==> config.mk <==
export PLATFORM = asap7
export DESIGN_NAME = stage_multiple
export DESIGN_NICKNAME = d
export VERILOG_FILES = /design/src/rtl/stage_multiple.sv
export SDC_FILE = /design/constraint.sdc
export NUM_CORES = 1
export LEC_CHECK = 0
export BUFFER_PORTS_ARGS = -buffer_cell BUFx2_ASAP7_75t_R
export CAP_MARGIN = 20
export CORE_ASPECT_RATIO = 2
export CORE_MARGIN = 2.5
export CORE_UTILIZATION = 57
export CORNER = WC
export CTS_CLUSTER_SIZE = 40
export DETAILED_ROUTE_END_ITERATION = 12
export PLACE_DENSITY_LB_ADDON = 0.08
export SLEW_MARGIN = 20
export SYNTH_ARGS = -nofsm -noshare
export SYNTH_HDL_FRONTEND = slang
export SYNTH_SLANG_ARGS = --single-unit
==> constraint.sdc <==
# times in ps, capacitances in fF
create_clock -name clk -period 1000 [get_ports clk]
set_input_delay 50 -clock clk [delete_from_list [all_inputs] [get_ports clk]]
set_output_delay 50 -clock clk [all_outputs]
set_load 0.5 [all_outputs]
==> src/rtl/stage_multiple.sv <==
// Load/store-multiple sequencer: walks a 16-bit register list, one transfer per cycle, lowest register first.
// Define MULTIPLE_DESCENDING_EN to honour the descending (decrement-before) input; otherwise addressing is increment-after.
module stage_multiple (
  input  logic        clk,
  input  logic        rst_n,
  input  logic        start,
  input  logic        is_load,
  input  logic        descending,
  input  logic [15:0] reg_list,
  input  logic [31:0] base_addr,
  output logic        busy,
  output logic        w_mem_en_from_multiple,
  output logic        w_reg_en_from_multiple,
  output logic [3:0]  addr_i,
  output logic [31:0] addr_dm_out,
  output logic [31:0] bit_count_number,
  output logic        done
);

  typedef enum logic [1:0] {IDLE, XFER, DONE} state_t;

  state_t      state, state_next;
  logic [15:0] list_q;
  logic        load_q;
  logic [31:0] addr_q;
  logic [3:0]  last_i;
  logic [31:0] last_addr;

  logic [4:0]  count;
  logic        desc_eff;
  logic [31:0] start_addr;
  logic [3:0]  low_idx;
  logic [15:0] list_rest;

`ifdef MULTIPLE_DESCENDING_EN
  assign desc_eff = descending;
`else
  logic unused_descending;
  assign unused_descending = descending;
  assign desc_eff          = 1'b0;
`endif

  always_comb begin
    count = '0;
    for (int k = 0; k < 16; k++) count = count + 5'(reg_list[k]);
  end

  // Scan from the top so the lowest set bit is the one left standing.
  always_comb begin
    low_idx = '0;
    for (int k = 15; k >= 0; k--) if (list_q[k]) low_idx = 4'(k);
  end

  assign list_rest  = list_q & (list_q - 16'd1);
  assign start_addr = desc_eff ? base_addr - {25'd0, count, 2'b00} : base_addr;

  // NOTE: every combinational output gets a default before the case so no latch is inferred.
  always_comb begin
    state_next = state;
    unique case (state)
      IDLE: if (start) state_next = (reg_list != 16'd0) ? XFER : DONE;
      XFER: if (list_rest == 16'd0) state_next = DONE;
      DONE: state_next = IDLE;
      default: state_next = IDLE;
    endcase
  end

  // NOTE: sequential state uses non-blocking assignments so all registers update together at the edge.
  always_ff @(posedge clk or negedge rst_n) begin
    if (!rst_n) state <= IDLE;
    else        state <= state_next;
  end

  always_ff @(posedge clk or negedge rst_n) begin
    if (!rst_n) begin
      list_q           <= '0;
      load_q           <= 1'b0;
      addr_q           <= '0;
      last_i           <= '0;
      last_addr        <= '0;
      bit_count_number <= '0;
    end else begin
      case (state)
        IDLE: if (start) begin
          list_q           <= reg_list;
          load_q           <= is_load;
          addr_q           <= start_addr;
          bit_count_number <= {25'd0, count, 2'b00};
        end
        XFER: begin
          list_q    <= list_rest;
          addr_q    <= addr_q + 32'd4;
          last_i    <= low_idx;
          last_addr <= addr_q;
        end
        default: ;
      endcase
    end
  end

  // Outside XFER the index/address outputs show the last transfer made.
  assign busy                   = (state != IDLE);
  assign done                   = (state == DONE);
  assign w_reg_en_from_multiple = (state == XFER) &&  load_q;
  assign w_mem_en_from_multiple = (state == XFER) && !load_q;
  assign addr_i                 = (state == XFER) ? low_idx : last_i;
  assign addr_dm_out            = (state == XFER) ? addr_q  : last_addr;

endmodule

==> results of run 1 <==
==> Yosys cell counts, drive strengths merged <==
| library cell | number | area share, % |
|---|---|---|
| NOR2 | 18 | 1.9 |
| AO31 | 4 | 1.1 |
| AO22 | 15 | 2.4 |
| AND2 | 18 | 1.9 |
| TIEHI | 1 | 0.052 |
| MAJ | 2 | 0.31 |
| INV | 70 | 3.7 |
| NOR3 | 4 | 0.77 |
| FA | 10 | 2.4 |
| OR5 | 8 | 1.1 |
| XNOR2 | 5 | 0.96 |
| AO221 | 6 | 1.0 |
| AND4 | 12 | 1.5 |
| OR2 | 3 | 0.31 |
| XOR2 | 2 | 0.38 |
| DFFASRHQN | 92 | 42 |
| AND3 | 34 | 3.6 |
| AO33 | 1 | 0.17 |
| OA21 | 35 | 4.3 |
| AO21 | 27 | 2.8 |
| NAND2 | 43 | 4.5 |
| TIELO | 1 | 0.052 |
| BUF | 80 | 7.2 |
| OA22 | 2 | 0.35 |
| AND5 | 1 | 0.14 |
| OA211 | 10 | 1.4 |
| AO32 | 37 | 5.2 |
| OR3 | 10 | 1.1 |
| AO211 | 2 | 0.56 |
| OR4 | 10 | 1.2 |
| AOI21 | 22 | 3.1 |
| OAI21 | 16 | 2.2 |
| OAI22 | 3 | 0.52 |
==> layer usage <==
metal / wire (um) / GRT usage [%] / up-vias / share of wire (%)
M7: 0 / 0 / - / 0
M6: 0 / 0 / 0 / 0
M5: 122 / 3.428 / 0 / 5.6
M4: 236 / 3.159 / 105 / 11
M3: 1194 / 19.60 / 458 / 55
M2: 607 / 15.08 / 3494 / 28
M1: - / - / 2302 / -
==> metrics by stage <==
| step | hold WS [ps] | cell area, um^2 | std cells | utilization (%) |
|---|---|---|---|---|
| 2_1_floorplan | 21.75 | 88.49 | 721 | - |
| 5_1_grt | 0.2458 | 97.89 | 909 | 68.97 |
| 3_3_place_gp | 79.70 | 93.72 | 868 | 66.04 |
| 6_report | 4.456 | 97.89 | 909 | 68.97 |
| 3_5_place_dp | 80.58 | 93.72 | 868 | 66.04 |
| 4_1_cts | 2.420 | 97.32 | 904 | 68.57 |
==> worst min-delay path by stage <==
stage	from	end	slack (ps)	cells after the start
final	base_addr[22]	addr_q[22]$_DFFE_PN0P_	4	3
after global routing	base_addr[4]	addr_q[4]$_DFFE_PN0P_	0.2	3
after CTS	base_addr[22]	addr_q[22]$_DFFE_PN0P_	2	3
after detailed placement	last_addr[20]$_DFF_PN0_	last_addr[20]$_DFF_PN0_	81	1
after global placement	last_addr[1]$_DFF_PN0_	last_addr[1]$_DFF_PN0_	80	1
after floorplan	rst_n	addr_q[0]$_DFFE_PN0P_	22	0
==> cells by family (layout without fill, tap and decap cells) <==
kind of cell	after synthesis	in the layout	share of synthesized area, %
AO/OA/AOI/OAI	180	180	25.15
AND/OR/NAND/NOR	161	161	17.96
buffers and inverters	150	214	10.84
flip-flops	92	92	41.83
adder cells (fa/ha/maj)	12	12	2.763
XOR/XNOR	7	7	1.347
other	2	119	0.1049
==> power groups by stage <==
| stage | sequential (mW) | combinational [mW] | clock (mW) |
|---|---|---|---|
| 6_report | 0.188 | 0.322 | 0.0590 |
| 5_1_grt | 0.191 | 0.341 | 0.0614 |
| 4_1_cts | 0.188 | 0.324 | 0.0590 |
| 3_5_place_dp | 0.190 | 0.322 | 0 |
| 3_3_place_gp | 0.189 | 0.317 | 0 |
| 2_1_floorplan | 0.179 | 0.267 | 0 |
==> critical path: cells and delay by family <==
family	cells	cell delay [ps]
adders and majority gates	6	532
buffers and inverters	4	122
and+or+nand+nor	2	73
xor gates and xnor gates	1	51
AOI/OAI and AO/OA	1	37
==> final cells by class <==
type | instances | share of cell area (%)
clock inverters | 1 | 0.08937
clock buffers | 15 | 2.100
repair buffers | 128 | 9.815
tie cells | 119 | 5.317
flip-flops and latches | 92 | 35.63
well taps | 124 | 3.694
multi-input cells | 360 | 40.21
inverters | 70 | 3.143
==> timing repair <==
item / 4_1_cts / 5_1_grt
endpoints found under the hold margin: 73 / 3
resized for setup: 0 / 0
hold buffers: 20 / 3
setup buffers: 0 / 0
==> flip-flops by register name, summed over array words and instances, names as in the netlist <==
register,cells
addr_q,32
last_i,4
list_q,16
state,2
last_addr,32
load_q,1
bit_count_number,5
==> impl_metrics.py, run 1 <==
metrics = {
    "yosys": {
        "syn_inst": 604,
        "synth_area_um2": 83.37,
        "synth_cell_types": 35,
        "ys_warn_count": 1,
        "avgSynthCellArea_um2": 0.1380,
        "synth-seq-cells": 92,
        "yosysSeqAreaShare_pct": 41.83,
    },
    "pwr": {
        "p_comb_share_pct": 56.6,
        "switching_share_pct": 40.25,
        "power_density_nw_per_um2": 5812,
        "clkPwrFrac_pct": 10.4,
        "fin_total_pwr_mw": 0.5689,
        "power.switching_mw": 0.2290,
        "vdd_ir_drop_max_v": 0.002207,
        "pwr-share-seq_pct": 33.0,
        "power.internal_mw": 0.3391,
        "p_leak_nw": 841.9,
    },
    "finish": {
        "n_fill_cell": 812,
        "finalNetCount": 843,
        "syn2layout_area_growth_pct": 17.42,
        "antenna_cells": 0,
        "drive_gt1_share_pct": 29.30,
        "multi_input_area_um2": 39.37,
        "mostFrequentLayoutCells": "124 x BUFx2, 92 x DFFASRHQNx1, 92 x TIEHIx1",
        "ff_latch_area_um2": 34.88,
        "final_common_cell": "BUFx2",
    },
    "floorplanning": {
        "pin_count": 125,
        "initial_core_util_pct": 58.74,
        "die_w_um": 13.55,
        "die_y_um": 22.10,
        "rows": 62,
        "core_um2": 141.9,
        "dieArea_um2": 299.5,
    },
    "detailed_routing": {
        "drt_iter0_drc": 187,
        "first_pass_iters": 4,
        "wl_per_cell_um": 2.376,
        "num_vias": 6359,
        "drt.antenna.violating_nets": 0,
        "via_per_inst": 6.996,
        "drc": 0,
        "wirelength_um": 2160,
    },
    "sta": {
        "worst_slew_pin_slew_ps": 262.6,
        "setup_ws_ps": 199.5,
        "max_freq_mhz": 1249,
        "finClkSkew_ps": 7.520,
        "report.final.setup_viol": 0,
        "relSlewSlack_pct": 17.93,
        "slew_violations": 0,
        "hold_violations": 0,
        "rsz0062_at_grt": "no",
        "fin_crit_sh_pct": 80.05,
        "tns_ps": 0,
        "min_period_ps": 800.5,
    },
    "status": {
        "status": "finished, final reports clean",
    },
    "hold_path": {
        "hp-class": "in2reg",
    },
    "critical_path": {
        "crit_chain": "BUFx2 > BUFx2 > FAx1 > FAx1 > INVx1 > FAx1 > INVx1 > FAx1 > AND2x2 > FAx1 > FAx1 > XNOR2x2 > NAND2x1 > OA21x2",
        "regToRegSetupSlack_ps": 356,
        "required_ps": 1066,
        "cp-start-kind": "primary input",
        "worst_path_most_repeated_cell": "FAx1",
        "r2r-start": "state[1]$_DFFE_PN0P_",
        "crit_start": "reg_list[1]",
        "cpPeakStageDelay_ps": 139,
        "critPathSlowestCell": "FAx1",
        "r2r-end": "addr_q[6]$_DFFE_PN0P_",
        "crit_arrival_ps": 866,
        "endpoint_kind": "register",
        "crit_type": "in2reg",
        "r2r.worst_path.cells": 6,
        "worst-path-max-fanout": 4,
        "endpoint": "bit_count_number[5]$_DFFE_PN0P_",
    },
    "clock_tree": {
        "worstSkewPairLatency_ps": 97,
        "cts_max_path_buffers": 2,
        "cts.sink_count": 92,
        "clkTransAtPathRegs_ps": 42,
        "tritoncts": "built",
        "root_buffer": "BUFx4",
        "htreeDepth": 3,
        "cts_buffers": 9,
    },
    "placement": {
        "pre_cts_slack_ps": 136.2,
        "hpwl_um": 1660,
        "gp_congestion": 0.5931,
        "port_buffers": 96,
    },
    "global_routing": {
        "grt_first_pass_wirelength_um": 3240,
        "grt_pass1_vias": 6014,
        "grt_use_total_pct": 8.558,
        "grt_overflow": 0,
        "grt_max_degree": 66,
    },
    "flow_run": {
        "cap_violations": 0,
    },
}
(Power assumes the default switching activity.)
==> run 2, diff against run 1 <==
CORE_UTILIZATION = 51   (was 57)
clock period = 665 ps   (was 1000 ps; I/O delays follow)
==> run 2 against run 1 <==
Compared with the run above:
- sequential share of layout area down 1.3 points
- via count up 4.2%
- utilization down 5.3 points
- flip-flop and latch count unchanged
- clock power up 31%
- critical path type unchanged
- final area up 3.9%
- count of clock-buffer cells in the layout down 2
- first-iteration DRC count down 25%
- total power up 50%
- final cell count up 6.8%
- non-clock buffer count up 54
- wire length up 4.5%
==> impl_metrics.py, run 2 (synthesis gave the netlist of run 1 again) <==
metrics = {
    "clock_tree": {
        "tritoncts": "built",
        "cts_buffers": 9,
        "root_buffer": "BUFx4",
        "cts_max_path_buffers": 2,
        "worstSkewPairLatency_ps": 99,
        "htreeDepth": 3,
        "clkTransAtPathRegs_ps": 42,
        "cts.sink_count": 92,
    },
    "detailed_routing": {
        "num_vias": 6626,
        "top_layer": "M5",
        "wl_m4_um": 231,
        "wirelength_um": 2257,
        "wl_m3_um": 1277,
        "via_per_inst": 6.824,
        "first_pass_iters": 4,
        "drc": 0,
        "drt_iter0_drc": 141,
        "wl_m2_um": 652,
        "drt.antenna.violating_nets": 0,
        "wl_per_cell_um": 2.324,
    },
    "global_routing": {
        "grt_max_degree": 61,
        "grt_use_total_pct": 8.270,
        "grt_overflow": 0,
        "grt_pass1_vias": 6303,
        "grt_first_pass_wirelength_um": 3437,
    },
    "pwr": {
        "p_leak_nw": 887.4,
        "vdd_ir_drop_max_v": 0.002311,
        "power_density_nw_per_um2": 8392,
    },
    "finish": {
        "syn2layout_area_growth_pct": 22.00,
        "mostFrequentLayoutCells": "173 x BUFx2, 92 x DFFASRHQNx1, 92 x TIEHIx1",
        "ff_latch_area_um2": 34.88,
        "multi_input_area_um2": 39.37,
        "n_fill_cell": 910,
        "final_common_cell": "BUFx2",
        "top_regs": "addr_q x32, last_addr x32, list_q x16",
        "finalNetCount": 897,
        "drive_gt1_share_pct": 34.21,
        "antenna_cells": 0,
    },
    "hold_path": {
        "min_path_cells": 4,
        "hp-class": "in2reg",
    },
    "sta": {
        "slew_violations": 0,
        "fin_crit_sh_pct": 98.51,
        "relSlewSlack_pct": 27.23,
        "worst_slew_pin_slew_ps": 232.9,
        "finClkSkew_ps": 7.664,
        "setup_ws_ps": 9.879,
        "min_period_ps": 655.1,
        "hold_violations": 0,
        "fin_hold_ws_ps": 7.326,
        "max_freq_mhz": 1526,
        "rsz0062_at_grt": "yes",
        "report.final.setup_viol": 0,
    },
    "placement": {
        "gp_congestion": 0.5823,
        "port_buffers": 96,
        "hpwl_um": 1738,
        "pre_cts_slack_ps": -116.8,
    },
    "flow_run": {
        "cap_violations": 0,
    },
    "status": {
        "status": "finished, final reports clean",
    },
    "critical_path": {
        "cp-start-kind": "primary input",
        "crit_type": "in2reg",
        "required_ps": 733,
        "r2r.worst_path.cells": 5,
        "endpoint_kind": "register",
        "worst-path-max-fanout": 3,
        "crit_arrival_ps": 723,
    },
    "floorplanning": {
        "core_um2": 159.7,
        "pin_count": 125,
        "dieArea_um2": 324.0,
        "die_w_um": 14.04,
        "rows": 66,
        "die_y_um": 23.08,
        "initial_core_util_pct": 52.19,
    },
}
-- run 2: cell types whose count changed in the layout (fill, tap and decap cells not counted), sizes merged --
cell,previous run,this run
BUF,143,195
INV,71,73
-- run 2: area by class of cell --
class,count,share of cell area [%]
timing repair buffer,182,13.29
sequential,92,34.29
inverter,70,3.096
clock inverter,3,0.2294
clock buffer,13,1.491
tie,119,5.118
tap,132,3.784
multi-input combinational,360,38.70
-- run 2: routing by layer --
| layer | global-route usage (%) | vias up |
|---|---|---|
| M7 | 0 | - |
| M3 | 19.29 | 454 |
| M1 | - | 2411 |
| M4 | 2.907 | 90 |
| M6 | 0 | 0 |
| M2 | 14.86 | 3671 |
| M5 | 2.604 | 0 |
-- run 2: stage by stage --
stage	cells	util, %	power [mW]	instance area (um^2)	TNS (ps)
after floorplan	721	-	0.6706	88.53	-98.28
after global placement	898	59.87	0.7676	95.63	-261.2
after detailed placement	898	59.87	0.7753	95.63	-307.3
after CTS	966	63.34	0.8553	101.2	0
after global routing	971	63.67	0.8882	101.7	-11.30
final	971	63.67	0.8535	101.7	0
-- run 2: report_power, final --
part | total [mW] | internal, mW | leakage [nW] | switching (mW)
Clock | 0.0775 | 0.0336 | 29.2 | 0.0439
Combinational | 0.494 | 0.249 | 642 | 0.245
Sequential | 0.282 | 0.219 | 217 | 0.0619
-- run 2: final timing paths --
check | start | end | slack (ps)
setup / recovery | reg_list[9] | bit_count_number[5]$_DFFE_PN0P_ | 10
hold / removal | reg_list[10] | list_q[10]$_DFFE_PN0P_ | 7
setup reg to reg | state[0]$_DFFE_PN0P_ | addr_q[5]$_DFFE_PN0P_ | 131
hold reg to reg | last_addr[15]$_DFF_PN0_ | last_addr[15]$_DFF_PN0_ | 80
max in group asynchronous | rst_n | last_addr[15]$_DFF_PN0_ | 474
min in group asynchronous | rst_n | addr_q[11]$_DFFE_PN0P_ | 18
-- run 2: critical path: stages --
cell and delay, ps:
BUFx3 24, INVx3 14, FAx1 80, INVx1 31, FAx1 75, INVx1 30, FAx1 81, INVx1 27
FAx1 74, AND2x2 46, FAx1 38, FAx1 49, XNOR2x2 67, NAND2x1 16, OA21x2 36
-- run 2: what timing repair did --
action / in CTS / in global routing
endpoints found under the hold margin: 102 / 8
setup buffers: 1 / 0
cloned: 0 / 0
hold buffers: 51 / 5
endpoints found under the setup margin: 1 / 1
pin swaps: 2 / 0
resized for setup: 0 / 10
==> run 3, diff against run 2 <==
ABC_AREA = 1   (was default)
CORE_UTILIZATION = 52   (was 51)
==> run 3 against run 2 <==
Compared with the run above:
- flip-flop and latch count did not move
- count of clock-buffer cells in the layout rose by 1
- clock skew barely moved
- setup slack improved by 9.5 ps
- non-clock buffer count fell by 9
- final area rose by 7.4%
- global-route usage fell by 0.052 points
- utilization rose by 2.1 points
- worst hold slack got worse by 0.30 ps
- sequential power rose by 4%
- critical path type unchanged
- largest cell class unchanged
==> impl_metrics.py, run 3 <==
metrics = {
    "status": {
        "status": "finished, final reports clean",
    },
    "detailed_routing": {
        "drt.antenna.violating_nets": 0,
        "first_pass_iters": 4,
        "drc": 0,
        "wl_per_cell_um": 2.185,
        "via_per_inst": 6.497,
        "num_vias": 6887,
        "drt_iter0_drc": 116,
        "wirelength_um": 2316,
    },
    "critical_path": {
        "regToRegSetupSlack_ps": 121,
        "r2r.worst_path.cells": 8,
        "worst-path-max-fanout": 2,
        "crit_start": "reg_list[13]",
        "r2r-start": "state[0]$_DFFE_PN0P_",
        "cp-start-kind": "primary input",
        "r2r-end": "addr_q[2]$_DFFE_PN0P_",
        "endpoint_kind": "register",
        "required_ps": 731,
        "crit_arrival_ps": 712,
        "crit_type": "in2reg",
    },
    "sta": {
        "hold_violations": 0,
        "fin_crit_sh_pct": 97.09,
        "max_freq_mhz": 1549,
        "rsz0062_at_grt": "yes",
        "slew_violations": 0,
        "relSlewSlack_pct": 29.94,
        "report.final.setup_viol": 0,
        "worst_slew_pin_slew_ps": 224.2,
        "tns_ps": 0,
        "finClkSkew_ps": 7.655,
        "min_period_ps": 645.7,
    },
    "pwr": {
        "pwr-share-seq_pct": 32.0,
        "switching_share_pct": 43.96,
        "clkPwrFrac_pct": 9.1,
        "fin_total_pwr_mw": 0.9134,
        "power.switching_mw": 0.4015,
        "power_density_nw_per_um2": 8363,
        "p_comb_share_pct": 58.9,
        "power.internal_mw": 0.5109,
        "vdd_ir_drop_max_v": 0.002460,
        "p_leak_nw": 944.9,
    },
    "floorplanning": {
        "core_um2": 166.1,
        "die_y_um": 23.50,
        "rows": 67,
        "initial_core_util_pct": 53.62,
        "die_w_um": 14.25,
        "pin_count": 125,
        "dieArea_um2": 335.0,
    },
    "global_routing": {
        "grt_first_pass_wirelength_um": 3585,
        "grt_max_degree": 68,
        "grt_pass1_vias": 6743,
        "grt_use_total_pct": 8.218,
        "grt_overflow": 0,
    },
    "hold_path": {
        "whs_endpoint": "addr_q[5]$_DFFE_PN0P_",
        "min_path_cells": 3,
        "hold_start": "base_addr[5]",
        "hp-class": "in2reg",
    },
    "clock_tree": {
        "cts.sink_count": 92,
        "clkTransAtPathRegs_ps": 39,
        "root_buffer": "BUFx4",
        "tritoncts": "built",
        "cts_buffers": 9,
        "worstSkewPairLatency_ps": 97,
        "htreeDepth": 3,
        "cts_max_path_buffers": 2,
    },
    "yosys": {
        "avgSynthCellArea_um2": 0.1306,
        "synth-seq-cells": 92,
        "syn_inst": 682,
        "synth_area_leaders": "DFFASRHQNx1 39%, AO21x1 8.1%, NOR2x1 6.3%",
        "synthTopCellsByCount": "93 x INVx1, 92 x DFFASRHQNx1, 82 x AO21x1, 64 x NOR2x1, 53 x BUFx2",
        "async_reset_ff_share_pct": 100.0,
        "synth_top_area_cell": "DFFASRHQNx1",
        "synth_area_um2": 89.04,
        "synth_cell_types": 38,
        "ys_warn_count": 1,
        "synth_most_common_cell": "INVx1",
        "synthFlopType": "DFFASRHQNx1",
        "synth_top_area_share_pct": 39.17,
        "yosysSeqAreaShare_pct": 39.17,
    },
    "finish": {
        "drive_gt1_share_pct": 27.97,
        "antenna_cells": 0,
        "finalNetCount": 984,
        "final_common_cell": "BUFx2",
        "mostFrequentLayoutCells": "157 x BUFx2, 92 x DFFASRHQNx1, 92 x TIEHIx1",
        "n_fill_cell": 957,
        "syn2layout_area_growth_pct": 22.66,
        "top_regs": "addr_q x32, last_addr x32, list_q x16",
    },
    "placement": {
        "hpwl_um": 1787,
        "port_buffers": 96,
        "gp_congestion": 0.5473,
    },
    "flow_run": {
        "cap_violations": 0,
    },
}
run 3: cell count changes in the layout (fill, tap and decap cells not counted), moves of 12 or more:
| cell | previous run | this run |
|---|---|---|
| NOR2x1 | 18 | 64 |
| AO32x1 | 37 | 3 |
| AOI22x1 | 0 | 12 |
| AO21x1 | 27 | 82 |
| OA21x2 | 35 | 16 |
| BUFx2 | 173 | 157 |
| AND3x1 | 34 | 48 |
| OAI21x1 | 16 | 30 |
| AOI21x1 | 22 | 42 |
| INVx1 | 66 | 88 |
run 3: power by group through the flow:
stage | clock network (mW) | registers, mW | logic [mW]
2_1_floorplan | 0 | 0.282 | 0.425
3_3_place_gp | 0 | 0.294 | 0.516
3_5_place_dp | 0 | 0.296 | 0.523
4_1_cts | 0.0830 | 0.292 | 0.529
5_1_grt | 0.0878 | 0.297 | 0.567
6_report | 0.0829 | 0.292 | 0.538
run 3: per-layer routing:
layer,global-route usage (%),vias up,routed length (um)
M7,0,-,0
M4,2.742,98,218
M6,0,0,0
M5,3.295,0,129
M1,-,2569,-
M2,14.71,3759,690
M3,18.81,461,1278
run 3: how the worst max path moves through the flow:
stage / endpoint / slack (ps) / depth (start not counted)
floorplan: bit_count_number[5]$_DFFE_PN0P_ / -42 / 11
global placement: bit_count_number[5]$_DFFE_PN0P_ / -124 / 12
detailed placement: bit_count_number[5]$_DFFE_PN0P_ / -132 / 12
CTS: bit_count_number[5]$_DFFE_PN0P_ / 5 / 12
global route: bit_count_number[5]$_DFFE_PN0P_ / -7 / 12
finish: bit_count_number[5]$_DFFE_PN0P_ / 19 / 12
run 3: worst max-delay path, stage by stage:
cell and delay [ps]:
BUFx3 25, FAx1 91, FAx1 107, INVx1 36, FAx1 76, INVx1 28
FAx1 85, AND2x2 47, FAx1 48, FAx1 47, XOR2x2 58, AO21x1 27
run 3: cell families after synthesis:
kind of cell,count (synthesis),synth area share (%)
xor+xnor,6,1.081
compound gates,206,24.92
simple gates,206,22.07
other cells,2,0.09825
buf+inv,159,10.22
fa+ha+maj,11,2.440
flops,92,39.17
run 3: area by class of cell:
type                            instances  area [um^2]  area share (%)
Clock buffer                           14        1.750           1.602
Tie cell                              119        5.205           4.766
Clock inverter                          2       0.1604          0.1468
Sequential cell                        92        34.88           31.93
Timing Repair Buffer                  173        13.89           12.72
Multi-Input combinational cell        429        44.98           41.18
Tap cell                              134        3.907           3.578
Inverter                               97        4.447           4.072
run 3: repair_timing:
item                       CTS  global route
hold endpoints to repair    99            17
hold buffers                45             2
pin swaps                    7             2
setup buffers                1             3
setup endpoints to repair    2             2
gates resized for setup      0            10
run 3: through the flow:
stage	instances	hold slack, ps	instance area (um^2)	setup slack [ps]	util, %
after CTS	1051	4.364	107.5	4.721	64.73
final	1060	7.031	109.2	19.33	65.77
after global routing	1060	0.6194	109.2	-6.930	65.77
after floorplan	799	5.002	94.26	-41.84	-
after detailed placement	989	70.52	102.2	-132.1	61.56
after global placement	989	70.03	102.2	-123.6	61.56
